$ cat src/rtl/seg_display_ctrl_pkg.sv
// -----------------------------------------------------------------------------
// seg_display_ctrl_pkg
// Shared IO header for the eight-digit seven-segment display controller.
// Holds the IO address of the display register, the active-high segment
// patterns for hex digits 0..F in {a,b,c,d,e,f,g,dp} order, the scan index
// type and the leading-zero mask helper.
// Optional feature macro used by the controller: SEG_LZ_BLANK_EN.
// -----------------------------------------------------------------------------
package seg_display_ctrl_pkg;

  // IO-mapped address of the display register as seen by the decode stage.
  localparam logic [31:0] SEG_BASE_ADDR = 32'hFFFF_FC00;

  localparam int DISP_W  = 32;
  localparam int DIGITS  = 8;

  // Segment patterns, bit 7 = a ... bit 1 = g, bit 0 = dp (always 0).
  localparam logic [7:0] SEG_0 = 8'hFC;
  localparam logic [7:0] SEG_1 = 8'h60;
  localparam logic [7:0] SEG_2 = 8'hDA;
  localparam logic [7:0] SEG_3 = 8'hF2;
  localparam logic [7:0] SEG_4 = 8'h66;
  localparam logic [7:0] SEG_5 = 8'hB6;
  localparam logic [7:0] SEG_6 = 8'hBE;
  localparam logic [7:0] SEG_7 = 8'hE0;
  localparam logic [7:0] SEG_8 = 8'hFE;
  localparam logic [7:0] SEG_9 = 8'hF6;
  localparam logic [7:0] SEG_A = 8'hEE;
  localparam logic [7:0] SEG_B = 8'h3E;
  localparam logic [7:0] SEG_C = 8'h9C;
  localparam logic [7:0] SEG_D = 8'h7A;
  localparam logic [7:0] SEG_E = 8'h9E;
  localparam logic [7:0] SEG_F = 8'h8E;
  localparam logic [7:0] SEG_BLANK = 8'h00;

  typedef logic [1:0] scan_idx_t;

  // Bit p set when nibble p and every higher nibble are zero. Digit 0 is
  // never flagged so a zero word still shows a single "0".
  function automatic logic [DIGITS-1:0] lz_blank_mask(input logic [DISP_W-1:0] value);
    logic             all_zero;
    logic [DIGITS-1:0] mask;
    all_zero = 1'b1;
    mask     = '0;
    for (int p = DIGITS - 1; p >= 1; p--) begin
      all_zero = all_zero & (value[4*p +: 4] == 4'h0);
      mask[p]  = all_zero;
    end
    return mask;
  endfunction

endpackage

$ cat src/rtl/seg_display_ctrl_hex_to_seg7.sv
// -----------------------------------------------------------------------------
// hex_to_seg7
// Purely combinational nibble to seven-segment decoder.
//   nibble : 4-bit hex value
//   seg    : {a,b,c,d,e,f,g,dp}, active-high, dp always 0
// -----------------------------------------------------------------------------
module hex_to_seg7
  import seg_display_ctrl_pkg::*;
(
  input  logic [3:0] nibble,
  output logic [7:0] seg
);

  always_comb begin
    seg = SEG_BLANK;
    case (nibble)
      4'h0: seg = SEG_0;
      4'h1: seg = SEG_1;
      4'h2: seg = SEG_2;
      4'h3: seg = SEG_3;
      4'h4: seg = SEG_4;
      4'h5: seg = SEG_5;
      4'h6: seg = SEG_6;
      4'h7: seg = SEG_7;
      4'h8: seg = SEG_8;
      4'h9: seg = SEG_9;
      4'hA: seg = SEG_A;
      4'hB: seg = SEG_B;
      4'hC: seg = SEG_C;
      4'hD: seg = SEG_D;
      4'hE: seg = SEG_E;
      4'hF: seg = SEG_F;
      default: seg = SEG_BLANK;
    endcase
  end

endmodule

$ cat src/rtl/seg_display_ctrl.sv
// -----------------------------------------------------------------------------
// seg_display_ctrl
// Eight-digit multiplexed seven-segment display controller. A 32-bit word is
// latched from the IO store path and shown as eight hex digits, two at a time
// (digit k on seg_out1 and digit k+4 on seg_out0), scanning k = 0..3.
//
// Parameters
//   SCAN_DIV      : clk cycles per scan position (>= 2)
// Ports
//   clk           : system clock, rising edge
//   rst           : synchronous active-high reset
//   SegCtrl       : store strobe for the display register
//   write_data    : store data
//   seg_an        : digit enables, active-high, bit i = digit i (0 rightmost)
//   seg_out0      : segments for the active digit of 7..4
//   seg_out1      : segments for the active digit of 3..0
//   display_value : currently latched display word
//
// Optional feature: define SEG_LZ_BLANK_EN to blank leading zero digits
// (digit 0 always shows).
// -----------------------------------------------------------------------------
module seg_display_ctrl
  import seg_display_ctrl_pkg::*;
#(
  parameter int SCAN_DIV = 100000
) (
  input  logic              clk,
  input  logic              rst,
  input  logic              SegCtrl,
  input  logic [DISP_W-1:0] write_data,
  output logic [7:0]        seg_an,
  output logic [7:0]        seg_out0,
  output logic [7:0]        seg_out1,
  output logic [DISP_W-1:0] display_value
);

  localparam int            PW         = $clog2(SCAN_DIV);
  localparam logic [PW-1:0] PRESC_LAST = PW'(SCAN_DIV - 1);

  logic [DISP_W-1:0] display_q, display_d;
  logic [PW-1:0]     presc_q, presc_d;
  scan_idx_t         scan_idx_q, scan_idx_d;
  logic [7:0]        seg_an_q, seg_an_d;
  logic [7:0]        seg_out0_q, seg_out0_d;
  logic [7:0]        seg_out1_q, seg_out1_d;

  logic              presc_tc;
  logic [4:0]        lo_base, hi_base;
  logic [3:0]        nib_lo, nib_hi;
  logic [7:0]        seg_lo, seg_hi;
  logic [3:0]        an_group;

  // Store path and scan timebase.
  always_comb begin
    display_d  = display_q;
    presc_d    = presc_q + PW'(1);
    scan_idx_d = scan_idx_q;
    presc_tc   = (presc_q == PRESC_LAST);
    if (SegCtrl) begin
      display_d = write_data;
    end
    if (presc_tc) begin
      presc_d    = '0;
      scan_idx_d = scan_idx_q + 2'd1;
    end
  end

  // Nibble selection: low group uses nibble k, high group nibble k+4.
  always_comb begin
    lo_base = {1'b0, scan_idx_q, 2'b00};
    hi_base = {1'b1, scan_idx_q, 2'b00};
    nib_lo  = display_q[lo_base +: 4];
    nib_hi  = display_q[hi_base +: 4];
  end

  hex_to_seg7 u_dec_lo (
    .nibble (nib_lo),
    .seg    (seg_lo)
  );

  hex_to_seg7 u_dec_hi (
    .nibble (nib_hi),
    .seg    (seg_hi)
  );

`ifdef SEG_LZ_BLANK_EN
  logic [DIGITS-1:0] blank_mask;
  always_comb begin
    blank_mask = lz_blank_mask(display_q);
  end
`endif

  // Output stage is computed from the registered word and scan index so the
  // pins follow the state with exactly one cycle of latency.
  always_comb begin
    an_group   = 4'b0001 << scan_idx_q;
    seg_an_d   = {an_group, an_group};
    seg_out1_d = seg_lo;
    seg_out0_d = seg_hi;
`ifdef SEG_LZ_BLANK_EN
    if (blank_mask[{1'b0, scan_idx_q}]) begin
      seg_out1_d = SEG_BLANK;
    end
    if (blank_mask[{1'b1, scan_idx_q}]) begin
      seg_out0_d = SEG_BLANK;
    end
`endif
  end

  always_ff @(posedge clk) begin
    if (rst) begin
      display_q  <= '0;
      presc_q    <= '0;
      scan_idx_q <= '0;
      seg_an_q   <= '0;
      seg_out0_q <= '0;
      seg_out1_q <= '0;
    end else begin
      display_q  <= display_d;
      presc_q    <= presc_d;
      scan_idx_q <= scan_idx_d;
      seg_an_q   <= seg_an_d;
      seg_out0_q <= seg_out0_d;
      seg_out1_q <= seg_out1_d;
    end
  end

  assign seg_an        = seg_an_q;
  assign seg_out0      = seg_out0_q;
  assign seg_out1      = seg_out1_q;
  assign display_value = display_q;

endmodule
$ cat config.mk
export PLATFORM = ihp-sg13g2
export DESIGN_NAME = seg_display_ctrl
export DESIGN_NICKNAME = d
export VERILOG_FILES = /design/src/rtl/seg_display_ctrl_pkg.sv /design/src/rtl/seg_display_ctrl_hex_to_seg7.sv /design/src/rtl/seg_display_ctrl.sv
export SDC_FILE = /design/constraint.sdc
export NUM_CORES = 1
export LEC_CHECK = 0
export BUFFER_PORTS_ARGS = -buffer_cell sg13g2_buf_2
export CAP_MARGIN = 15
export CORE_MARGIN = 30
export CORE_UTILIZATION = 49
export CTS_CLUSTER_DIAMETER = 120
export DETAILED_ROUTE_END_ITERATION = 16
export PLACE_DENSITY = 0.86
export REMOVE_ABC_BUFFERS = 1
export SYNTH_ARGS = -nofsm -noshare
export SYNTH_HDL_FRONTEND = slang
export SYNTH_SLANG_ARGS = --single-unit
$ cat constraint.sdc
create_clock -name clk -period 1.1 [get_ports clk]
set_clock_uncertainty 0.05 [all_clocks]
set_input_delay 0.055 -clock clk [delete_from_list [all_inputs] [get_ports clk]]
set_output_delay 0.055 -clock clk [all_outputs]
set_load 0.01 [all_outputs]
==> results of run 1 <==
[repair_timing]
action / CTS / global route
hold endpoints to repair: 34 / 0
setup endpoints to repair: 30 / 31
setup buffers: 17 / 19
cloned: 0 / 0
pin swaps: 22 / 33
resized for setup: 35 / 37
hold buffers: 42 / 0
[final timing paths]
path / start / to / cells after the start
hold reg to reg: display_value[3]$_SDFFE_PP0P_ / display_value[3]$_SDFFE_PP0P_ / 2
setup / recovery: presc_q[8]$_SDFF_PP0_ / presc_q[14]$_SDFF_PP0_ / 6
hold / removal: rst / presc_q[13]$_SDFF_PP0_ / 4
setup reg to reg: presc_q[8]$_SDFF_PP0_ / presc_q[14]$_SDFF_PP0_ / 6
[worst reg2reg max path: cells and delay by family, from the launching register on]
| kind | cells | stage delay [ps] |
|---|---|---|
| DFF | 1 | 210 |
| xor gates and xnor gates | 1 | 120 |
| buffers and inverters | 1 | 160 |
| and+or+nand+nor | 4 | 710 |
[synth_stat cells]
master	number
dfrbpq_1	69
nand2_1	47
a21oi_1	39
nand2b_1	38
nor2_1	19
buf_1	18
nor3_1	16
xnor2_1	10
xor2_1	10
inv_1	9
mux4_1	8
a221oi_1	6
nand4_1	6
o21ai_1	6
a21o_1	4
buf_2	4
buf_8	4
nor2_2	4
or2_1	4
nand3_1	3
nor2b_1	3
nor4_1	2
and2_1	1
and3_1	1
and4_1	1
buf_16	1
mux2_1	1
nor3_2	1
nor4_2	1
tiehi	1
tielo	1
[through the flow]
| step | area, um2 | util | cells | TNS [ps] | hold slack [ps] |
|---|---|---|---|---|---|
| 3_5_place_dp | 7780 | 0.635 | 539 | -1520 | 183 |
| 4_1_cts | 9180 | 0.749 | 625 | -443 | 20.3 |
| 6_report | 9450 | 0.771 | 642 | -3830 | 59.0 |
| 3_3_place_gp | 7780 | 0.635 | 539 | -276 | 180 |
| 5_1_grt | 9450 | 0.771 | 642 | -5270 | 52.7 |
| 2_1_floorplan | 6370 | - | 380 | -5530 | 57.7 |
[sequential cells by signal, summed over array words and instances (netlist names)]
| register | flops |
|---|---|
| seg_out0 | 7 |
| seg_out1 | 7 |
| scan_idx_q | 2 |
| display_value | 32 |
| seg_an | 4 |
| presc_q | 17 |
[cell families after synthesis]
logic type             after synthesis  synth area share
buffers and inverters               36            0.0576
flip-flops                          69             0.547
AO/OA/AOI/OAI                       55            0.0885
AND/OR/NAND/NOR                    147             0.205
XOR/XNOR                            20            0.0470
multiplexers                         9            0.0523
other                                2           0.00235
[routing by layer]
metal | share of wire | vias up | global-route usage | wire (um)
Metal1 | - | 1726 | - | -
Metal2 | 0.50 | 1961 | 0.239 | 11100
Metal3 | 0.34 | 363 | 0.106 | 7550
Metal4 | 0.15 | 16 | 0.00909 | 3270
Metal5 | 0.0010 | - | 0 | 22
[power by group through the flow]
| stage | combinational [mW] | sequential [mW] | clock (mW) |
|---|---|---|---|
| 2_1_floorplan | 0.170 | 3.60 | 0 |
| 3_3_place_gp | 0.419 | 3.58 | 0 |
| 3_5_place_dp | 0.436 | 3.59 | 0 |
| 4_1_cts | 0.556 | 3.55 | 1.86 |
| 5_1_grt | 0.709 | 3.57 | 2.01 |
| 6_report | 0.667 | 3.56 | 1.93 |
[area by class of cell]
class	instances	area share
sequential	69	0.359
multi-input combinational	231	0.276
timing repair buffer	234	0.257
tie	71	0.0545
clock buffer	17	0.0415
clock inverter	11	0.00633
inverter	9	0.00614
==> run metrics, run 1 <==
status finished with violations; violations in the final reports fanout limit, setup timing; number of input and output port buffers inserted 88; Clock Tree Buf Depth 2; stage delay of the slowest cell on the critical path 280 ps; share of cells above drive strength 1 0.298; share of total power in sequential cells 0.579; max-cap violation count 0; cell class contributing the biggest share of worst-path delay simple AND/OR/NAND/NOR gates; leakage 267 nW; top cell type's share of synthesized area 0.547; Std-Cell Rows 29; type of origin of the critical path register; biggest fanout along the worst timing path 3; post-synthesis sequential element count 69; hold violation count in the final report 0; starting density of the core 0.504; drt first-iter violations 314; number of library cell types mapped by synthesis 31; minimum period implied by the final worst setup slack 1370 ps; area taken by flip-flops and latches 0.00339 mm2; number of max-fanout violations in the final report 1; cell at the root of the clock tree buf_4; wire length of the first global-routing pass 27300 um; combinational share of power 0.108; Tcrit/Tclk final 1.25; number of filler instances in the final layout 428; antenna cell count 0; type of the worst min-delay path in2reg; vias after detailed routing 4066; Setup WS pre-CTS -104 ps; max-slew headroom at the worst pin 0.899; inserted tap cell count 0; Avg Cell Area, Syn 18.3 um2; sequential-to-total area share from yosys stat 0.547; number of instances in the synthesized netlist 338; net total in the final layout 668; Setup CP Type reg2reg; Die Outline Area 0.0297 mm2; via count of the first global-routing pass 3674; die outline width 172 um; H-tree depth reported by CTS 4; number of setup violations in the final report 31; routability congestion estimate 0.552; unrepaired setup endpoints after global routing true; clock tree from TritonCTS done; number of detailed-route iterations in the first pass 4; antenna violations before repair 0; number of sinks on the clock net 69; most frequent cells in the layout buf_2 (112), buf_1 (70), tiehi (69), dfrbpq_1 (62), dlygate4sd3_1 (42); Crit. End Element register; Congestion Overflow GR 0; worst endpoint data arrival time 1540 ps; Synth area leader dfrbpq_1; worst setup slack for register-to-register paths -270 ps; yosys synthesis warning count 3; power density relative to cell area 651 mW/mm2; critical-path cell list nand4_1, nor4_2, buf_1, nand2_1, xor2_1, nor2_2; Clock Power Share 0.313; P_sw 1.20 mW; critical-path cell with the highest stage delay nor4_2; combined area of the multi-input logic cells 0.00261 mm2; area growth from synthesis to layout 53.1%; total standard cell area after synthesis 0.00617 mm2; peak supply drop 10.6 mV; Worst-path clk slew 40 ps; most common cell after layout, fill and taps aside buf_2; fmax 0.728 GHz; via/cell ratio 6.33; Die Y 172 um; Synth area leaders dfrbpq_1 (55%), a21oi_1 (5.7%), nand2b_1 (5.6%); switch share 0.194; worst path bufs/invs 1; Residual DRC 0; Pins Over Slew Limit 0; latest clock arrival within the worst-skew pair 340 ps; overall routing resource usage 0.0844; total clock buffers created by CTS 17; Wirelength per Cell 34.1 um; aggregate routed wire length 21900 um; internal power of the cells 4.96 mW; HPWL after detailed placement 10900 um; post-layout worst setup margin -273 ps; Core Area 0.0123 mm2; Overall Power 6.16 mW; required time of the worst setup path 1270 ps; pin count of the biggest net entering global routing 17; I/O pin cnt 91; number of nets still failing antenna checks after routing 0; pin slew with the least headroom to its limit 253 ps
Note: power is estimated with default switching activity, not from simulation.
==> run 2: changes to the inputs <==
--- a/config.mk
+++ b/config.mk
@@ -8,10 +8,9 @@
 export BUFFER_PORTS_ARGS = -buffer_cell sg13g2_buf_2
 export CAP_MARGIN = 15
 export CORE_MARGIN = 30
-export CORE_UTILIZATION = 49
-export CTS_CLUSTER_DIAMETER = 120
+export CORE_UTILIZATION = 54
 export DETAILED_ROUTE_END_ITERATION = 16
-export PLACE_DENSITY = 0.86
+export PLACE_DENSITY = 0.81
 export REMOVE_ABC_BUFFERS = 1
 export SYNTH_ARGS = -nofsm -noshare
 export SYNTH_HDL_FRONTEND = slang
==> constraint.sdc (replaced) <==
create_clock -name clk -period 1.3 [get_ports clk]
set_clock_uncertainty 0.05 [all_clocks]
set_input_delay 0.065 -clock clk [delete_from_list [all_inputs] [get_ports clk]]
set_output_delay 0.065 -clock clk [all_outputs]
set_load 0.01 [all_outputs]
==> run metrics, run 2 (synthesis results as in run 1) <==
status finished with violations; violations in the final reports fanout limit; Congestion Overflow GR 0 (unchanged); capture point of the worst reg-to-reg path seg_out1[7]$_SDFF_PP0_; total clock buffers created by CTS 17 (unchanged); via count of the first global-routing pass 2990 (-19%); most frequent cells in the layout buf_2 (93), tiehi (69), dfrbpq_1 (68), nand2_1 (47), a21oi_1 (39); aggregate routed wire length 14700 um (-33%); critical-path cell with the highest stage delay mux4_1; max-slew headroom at the worst pin 0.911 (+0.0115); antenna cell count 0 (unchanged); required time of the worst setup path 1430 ps (+160 ps); Tcrit/Tclk final 0.957 (-0.291); routability congestion estimate 0.534 (-3.3%); fmax 0.804 GHz (+10%); H-tree depth reported by CTS 4 (unchanged); type of the worst min-delay path in2reg; number of detailed-route iterations in the first pass 4 (unchanged); via/cell ratio 5.49 (-13%); antenna violations before repair 0 (unchanged); launch point of the critical path scan_idx_q[0]$_SDFFE_PP0P_; pin count of the biggest net entering global routing 17 (unchanged); Clock Tree Buf Depth 2 (unchanged); number of input and output port buffers inserted 88 (unchanged); max-cap violation count 0 (unchanged); cell class contributing the biggest share of worst-path delay simple AND/OR/NAND/NOR gates; detailed-routing wirelength on Metal2 8680 um (-21%); starting density of the core 0.547 (+0.0438); Std-Cell Rows 28 (-3.4%); critical-path cell list buf_8, mux4_1, buf_2, nand2b_1, a21oi_1, nor4_1; Metal3 layer wire length in the routed design 5120 um (-32%); share of cells above drive strength 1 0.216 (-0.0811); number of nets still failing antenna checks after routing 0 (unchanged); number of filler instances in the final layout 436 (+1.9%); number of sinks on the clock net 69 (unchanged); number of max-fanout violations in the final report 1 (unchanged); Setup CP Type reg2reg; Final Instance Count excl. Fillers 573 (-11%); Die Outline Area 0.0279 mm2 (-6.1%); Core Area 0.0113 mm2 (-8.0%); HPWL after detailed placement 10300 um (-5.8%); Crit. End Element register; combined area of the multi-input logic cells 0.00243 mm2 (-6.7%); path depth of the worst reg2reg path 6 (unchanged); most common cell after layout, fill and taps aside buf_2; clock tree from TritonCTS done; number of setup violations in the final report 0 (-100%); Largest register FFs 32 (unchanged); placed instance count 503 (-6.7%); overall routing resource usage 0.0706 (-0.0138); minimum period implied by the final worst setup slack 1240 ps (-129 ps); power density relative to cell area 583 mW/mm2 (-11%); peak supply drop 6.37 mV (-40%); I/O pin cnt 91 (unchanged); cell at the root of the clock tree buf_4; type of origin of the critical path register; drt first-iter violations 252 (-20%); die outline width 167 um (-3.1%); Worst-path clk slew 30 ps (about the same); Metal4 WL post-DR 886 um (-73%); leakage 239 nW (-10%); Overall Power 5.01 mW (-19%); Pins Over Slew Limit 0 (unchanged); net total in the final layout 599 (-10%); Wirelength per Cell 25.6 um (-25%); inserted tap cell count 0 (unchanged); worst path bufs/invs 2 (+1); Residual DRC 0 (unchanged); stage delay of the slowest cell on the critical path 240 ps (-40 ps); area taken by flip-flops and latches 0.00338 mm2 (-0.32%); reg-to-reg critical path startpoint scan_idx_q[0]$_SDFFE_PP0P_; hold violation count in the final report 0 (unchanged); pin slew with the least headroom to its limit 224 ps (-28.8 ps); biggest fanout along the worst timing path 7 (+4); area growth from synthesis to layout 39.1%; Critical Path Stages 6 (unchanged); worst endpoint data arrival time 1370 ps (-170 ps); wire length of the first global-routing pass 21800 um (-20%); worst setup slack for register-to-register paths 60 ps (+330 ps); latest clock arrival within the worst-skew pair 330 ps (about the same); CP Capture Point seg_out1[7]$_SDFF_PP0_; vias after detailed routing 3145 (-23%); Die Y 167 um (-3.1%)
## run 2: cell count changes in the layout (fill, tap and decap cells not counted), sizes merged
| cell | before | now |
|---|---|---|
| dlygate4sd3 | 42 | 37 |
| buf | 209 | 145 |
## run 2: area by class of cell
class	count	area share
clock buffer	17	0.0456
clock inverter	11	0.00697
inverter	9	0.00570
multi-input combinational	231	0.283
sequential	69	0.394
tie	71	0.0600
timing repair buffer	165	0.205
## run 2: worst min-delay path by stage
stage / from / depth (start not counted) / slack (ps) / to
6_report: SegCtrl / 4 / 70 / display_value[24]$_SDFFE_PP0P_
3_5_place_dp: write_data[25] / 3 / 190 / display_value[25]$_SDFFE_PP0P_
2_1_floorplan: rst / 1 / 70 / display_value[0]$_SDFFE_PP0P_
3_3_place_gp: write_data[25] / 3 / 190 / display_value[25]$_SDFFE_PP0P_
5_1_grt: SegCtrl / 4 / 90 / display_value[24]$_SDFFE_PP0P_
4_1_cts: SegCtrl / 4 / 60 / display_value[24]$_SDFFE_PP0P_
## run 2: timing repair
action / CTS / global route
hold buffers: 37 / 0
endpoints found under the hold margin: 33 / 0
gates resized for setup: 0 / 7
endpoints found under the setup margin: 1 / 10
pin swaps: 0 / 1
setup buffers: 1 / 4
## run 2: metal layers
metal / GRT usage / vias up / part of all wire
Metal3: 0.0871 / 146 / 0.35
Metal5: 0 / - / 0
Metal4: 0.00286 / 0 / 0.060
Metal1: - / 1587 / -
Metal2: 0.207 / 1412 / 0.59
## run 2: tightest hold or removal path, delay by kind of cell
kind                   cells  cell delay, ps
and+or+nand+nor            1              60
buffers and inverters      2             240
AOI/OAI and AO/OA          1              50
## run 2: through the flow
| step | area, um2 | TNS (ps) | setup slack, ps | hold WS [ps] | utilization |
|---|---|---|---|---|---|
| 2_1_floorplan | 6370 | -369 | -105 | 67.7 | - |
| 3_3_place_gp | 7450 | 0 | 73.0 | 189 | 0.660 |
| 3_5_place_dp | 7450 | 0 | 2.59 | 195 | 0.660 |
| 4_1_cts | 8510 | 0 | 49.9 | 60.1 | 0.755 |
| 5_1_grt | 8590 | -36.9 | -18.7 | 87.5 | 0.761 |
| 6_report | 8590 | 0 | 55.7 | 71.4 | 0.761 |
## run 2: power by group
group	switching (mW)	internal, mW
clock network	0.606	0.951
logic	0.213	0.223
registers	0.0395	2.97
total	0.858	4.15
==> run 3: changes to the inputs <==
--- a/config.mk
+++ b/config.mk
@@ -5,12 +5,13 @@
 export SDC_FILE = /design/constraint.sdc
 export NUM_CORES = 1
 export LEC_CHECK = 0
+export ABC_AREA = 1
 export BUFFER_PORTS_ARGS = -buffer_cell sg13g2_buf_2
 export CAP_MARGIN = 15
 export CORE_MARGIN = 30
 export CORE_UTILIZATION = 54
 export DETAILED_ROUTE_END_ITERATION = 16
-export PLACE_DENSITY = 0.81
+export PLACE_DENSITY_LB_ADDON = 0.05
 export REMOVE_ABC_BUFFERS = 1
 export SYNTH_ARGS = -nofsm -noshare
 export SYNTH_HDL_FRONTEND = slang
==> run metrics, run 3 <==
capture point of the worst reg-to-reg path presc_q[16]$_SDFF_PP0_; detailed-routing wirelength on Metal2 7790 um (-10%); status finished with violations; Congestion Overflow GR 0 (unchanged); power density relative to cell area 572 mW/mm2 (-1.8%); number of detailed-route iterations in the first pass 4 (unchanged); pin count of the biggest net entering global routing 17 (unchanged); via count of the first global-routing pass 3269 (+9.3%); H-tree depth reported by CTS 4 (unchanged); reg-to-reg critical path startpoint presc_q[2]$_SDFF_PP0_; vias after detailed routing 3332 (+5.9%); synthesized-area fraction occupied by ao, oa, aoi and oai cells 0.179 (+0.0909); top cell type's share of synthesized area 0.564 (+0.0161); fmax 0.762 GHz (-5.2%); most common library cells after synthesis dfrbpq_1 (69), inv_1 (63), a21oi_1 (62), o21ai_1 (47), nand2_1 (33); Wirelength per Cell 22.4 um (-13%); die outline width 165 um (-0.92%); Clock Power Share 0.304 (-0.007); number of input and output port buffers inserted 88 (unchanged); wire length of the first global-routing pass 21300 um (-2.2%); latest clock arrival within the worst-skew pair 330 ps (about the same); number of nets still failing antenna checks after routing 0 (unchanged); number of setup violations in the final report 1 (+1); Worst-path clk slew 30 ps (about the same); Placement Cell Area 0.00748 mm2 (+0.51%); drt first-iter violations 180 (-29%); cell at the root of the clock tree buf_4; antenna cell count 0 (unchanged); via/cell ratio 5.13 (-6.5%); minimum period implied by the final worst setup slack 1310 ps (+67.8 ps); Synth area leader dfrbpq_1; Finished Cell Area 0.00885 mm2 (+3.1%); post-layout worst setup margin -12.1 ps (-67.8 ps); Synth area leaders dfrbpq_1 (56%), a21oi_1 (9.4%), o21ai_1 (7.1%); worst setup slack for register-to-register paths -10 ps (-70 ps); max-slew headroom at the worst pin 0.911 (about the same); Tcrit/Tclk final 1.01 (+0.0522); net total in the final layout 675 (+13%); Largest register FFs 32 (unchanged); Setup CP Type reg2reg; Pins Over Slew Limit 0 (unchanged); switch share 0.176 (+0.00449); area growth from synthesis to layout 47.6%; total standard cell area after synthesis 0.00600 mm2 (-2.9%); required time of the worst setup path 1460 ps (+30 ps); combinational share of power 0.098 (+0.011); starting density of the core 0.559 (+0.0116); combinational family with the most area after synthesis compound AO/OA/AOI/OAI gates; CP Capture Point presc_q[16]$_SDFF_PP0_; Core Area 0.0107 mm2 (-4.9%); number of max-fanout violations in the final report 1 (unchanged); max-cap violation count 0 (unchanged); most frequent cell after synthesis dfrbpq_1; peak supply drop 4.75 mV (-25%); most frequent cells in the layout buf_2 (100), tiehi (69), inv_1 (68), dfrbpq_1 (65), a21oi_1 (55); HPWL after detailed placement 10400 um (+1.4%); aggregate routed wire length 14600 um (-0.90%); Avg Cell Area, Syn 15.3 um2 (-16%); number of instances in the synthesized netlist 392 (+16%); top_reg_cell synth dfrbpq_1; total clock buffers created by CTS 17 (unchanged); I/O pin cnt 91 (unchanged); post-synthesis share of cell area spent on and, or, nand and nor gates 0.166 (-0.0391); Residual DRC 0 (unchanged); P_sw 0.891 mW (+3.9%); number of library cell types mapped by synthesis 24 (-23%); post-synthesis sequential element count 69 (unchanged); final setup TNS -12.1 ps (-12.1 ps); yosys synthesis warning count 3 (unchanged); sequential-to-total area share from yosys stat 0.564 (+0.0161); post-synthesis mux area share 0 (-0.0523); type of the worst min-delay path in2reg; Clock Tree Buf Depth 2 (unchanged); share of the core filled with cells in the final layout 0.825 (+0.0639); worst endpoint data arrival time 1470 ps (+100 ps); leakage 190 nW (-21%); WHS 219 ps (+147 ps); XOR/XNOR Fraction of Synth Area 0 (-0.0470); Metal4 WL post-DR 458 um (-48%); share of total power in sequential cells 0.598 (-0.004); hold violation count in the final report 0 (unchanged); Die Outline Area 0.0274 mm2 (-1.8%); routability congestion estimate 0.555 (+4.0%); Die Y 165 um (-0.92%); path depth of the worst reg2reg path 9 (+3); biggest fanout along the worst timing path 4 (-3); antenna violations before repair 0 (unchanged); inserted tap cell count 0 (unchanged); number of sinks on the clock net 69 (unchanged); type of origin of the critical path register; Metal3 layer wire length in the routed design 6310 um (+23%); most common cell after layout, fill and taps aside buf_2; Std-Cell Rows 27 (-3.6%); internal power of the cells 4.17 mW (+0.67%); pin slew with the least headroom to its limit 223 ps (-1.10 ps); overall routing resource usage 0.0710 (+0.000445); share of cells above drive strength 1 0.260 (+0.0440); unrepaired setup endpoints after global routing true; clock tree from TritonCTS done; launch point of the critical path presc_q[2]$_SDFF_PP0_; violations in the final reports fanout limit, setup timing; Crit. End Element register
run 3: cell count changes after synthesis, sizes merged, moves of 9 or more:
cell	delta
a21oi	+23
inv	+55
nand2	-12
nand2b	-28
nor2	+9
nor3	+14
o21ai	+41
xnor2	-10
xor2	-10
run 3: worst min path at each step:
stage | startpoint | endpoint | slack [ps] | cells after the start
final | rst | seg_out0[4]$_SDFF_PP0_ | 220 | 3
after global routing | rst | seg_out0[4]$_SDFF_PP0_ | 200 | 3
after CTS | rst | presc_q[3]$_SDFF_PP0_ | 200 | 3
after detailed placement | write_data[31] | display_value[31]$_SDFFE_PP0P_ | 180 | 3
after global placement | write_data[31] | display_value[31]$_SDFFE_PP0P_ | 180 | 3
after floorplan | rst | seg_out0[2]$_SDFF_PP0_ | 70 | 1
run 3: power by group through the flow:
| stage | combinational [mW] | sequential, mW | clock, mW |
|---|---|---|---|
| 4_1_cts | 0.459 | 3.03 | 1.57 |
| 6_report | 0.497 | 3.03 | 1.54 |
| 3_5_place_dp | 0.389 | 3.05 | 0 |
| 2_1_floorplan | 0.163 | 3.07 | 0 |
| 5_1_grt | 0.549 | 3.03 | 1.65 |
| 3_3_place_gp | 0.381 | 3.05 | 0 |
run 3: critical path, cell delays in order (launching register included):
cell      delay (ps)
dfrbpq_2         210
inv_8             30
nor3_2           100
nand4_1          150
nor3_2           110
nand4_1          150
nor3_2           170
nand2_2          110
nand2b_2          40
nor2b_2           90
run 3: repair_timing:
action | 4_1_cts | 5_1_grt
resized for setup | 5 | 46
setup buffers | 3 | 12
setup endpoints to repair | 6 | 18
pin swaps | 3 | 16
hold buffers | 36 | 0
endpoints found under the hold margin | 36 | 0
run 3: metrics by stage:
step	cells	total power [mW]	worst slack (ps)
final	649	5.07	-12.1
after CTS	637	5.06	-24.3
after detailed placement	570	3.44	-41.3
after floorplan	438	3.23	-98.1
after global routing	649	5.24	-97.2
after global placement	570	3.43	14.4
run 3: logic make-up after synthesis:
group | count (synthesis)
AO/OA/AOI/OAI | 116
buffers and inverters | 87
flip-flops | 69
other | 2
AND/OR/NAND/NOR | 118
run 3: per-layer routing:
layer	global-route usage	vias to the layer above	part of all wire
Metal4	0.000505	0	0.031
Metal3	0.112	95	0.43
Metal5	0	-	0
Metal1	-	1765	-
Metal2	0.179	1472	0.54
run 3: cell type report:
| type | count | area (um2) |
|---|---|---|
| inverter | 64 | 372 |
| multi-input combinational | 234 | 2200 |
| fill | 407 | 1870 |
| clock inverter | 11 | 59.9 |
| timing repair buffer | 183 | 1930 |
| sequential | 69 | 3390 |
| clock buffer | 17 | 392 |
| tie | 71 | 515 |
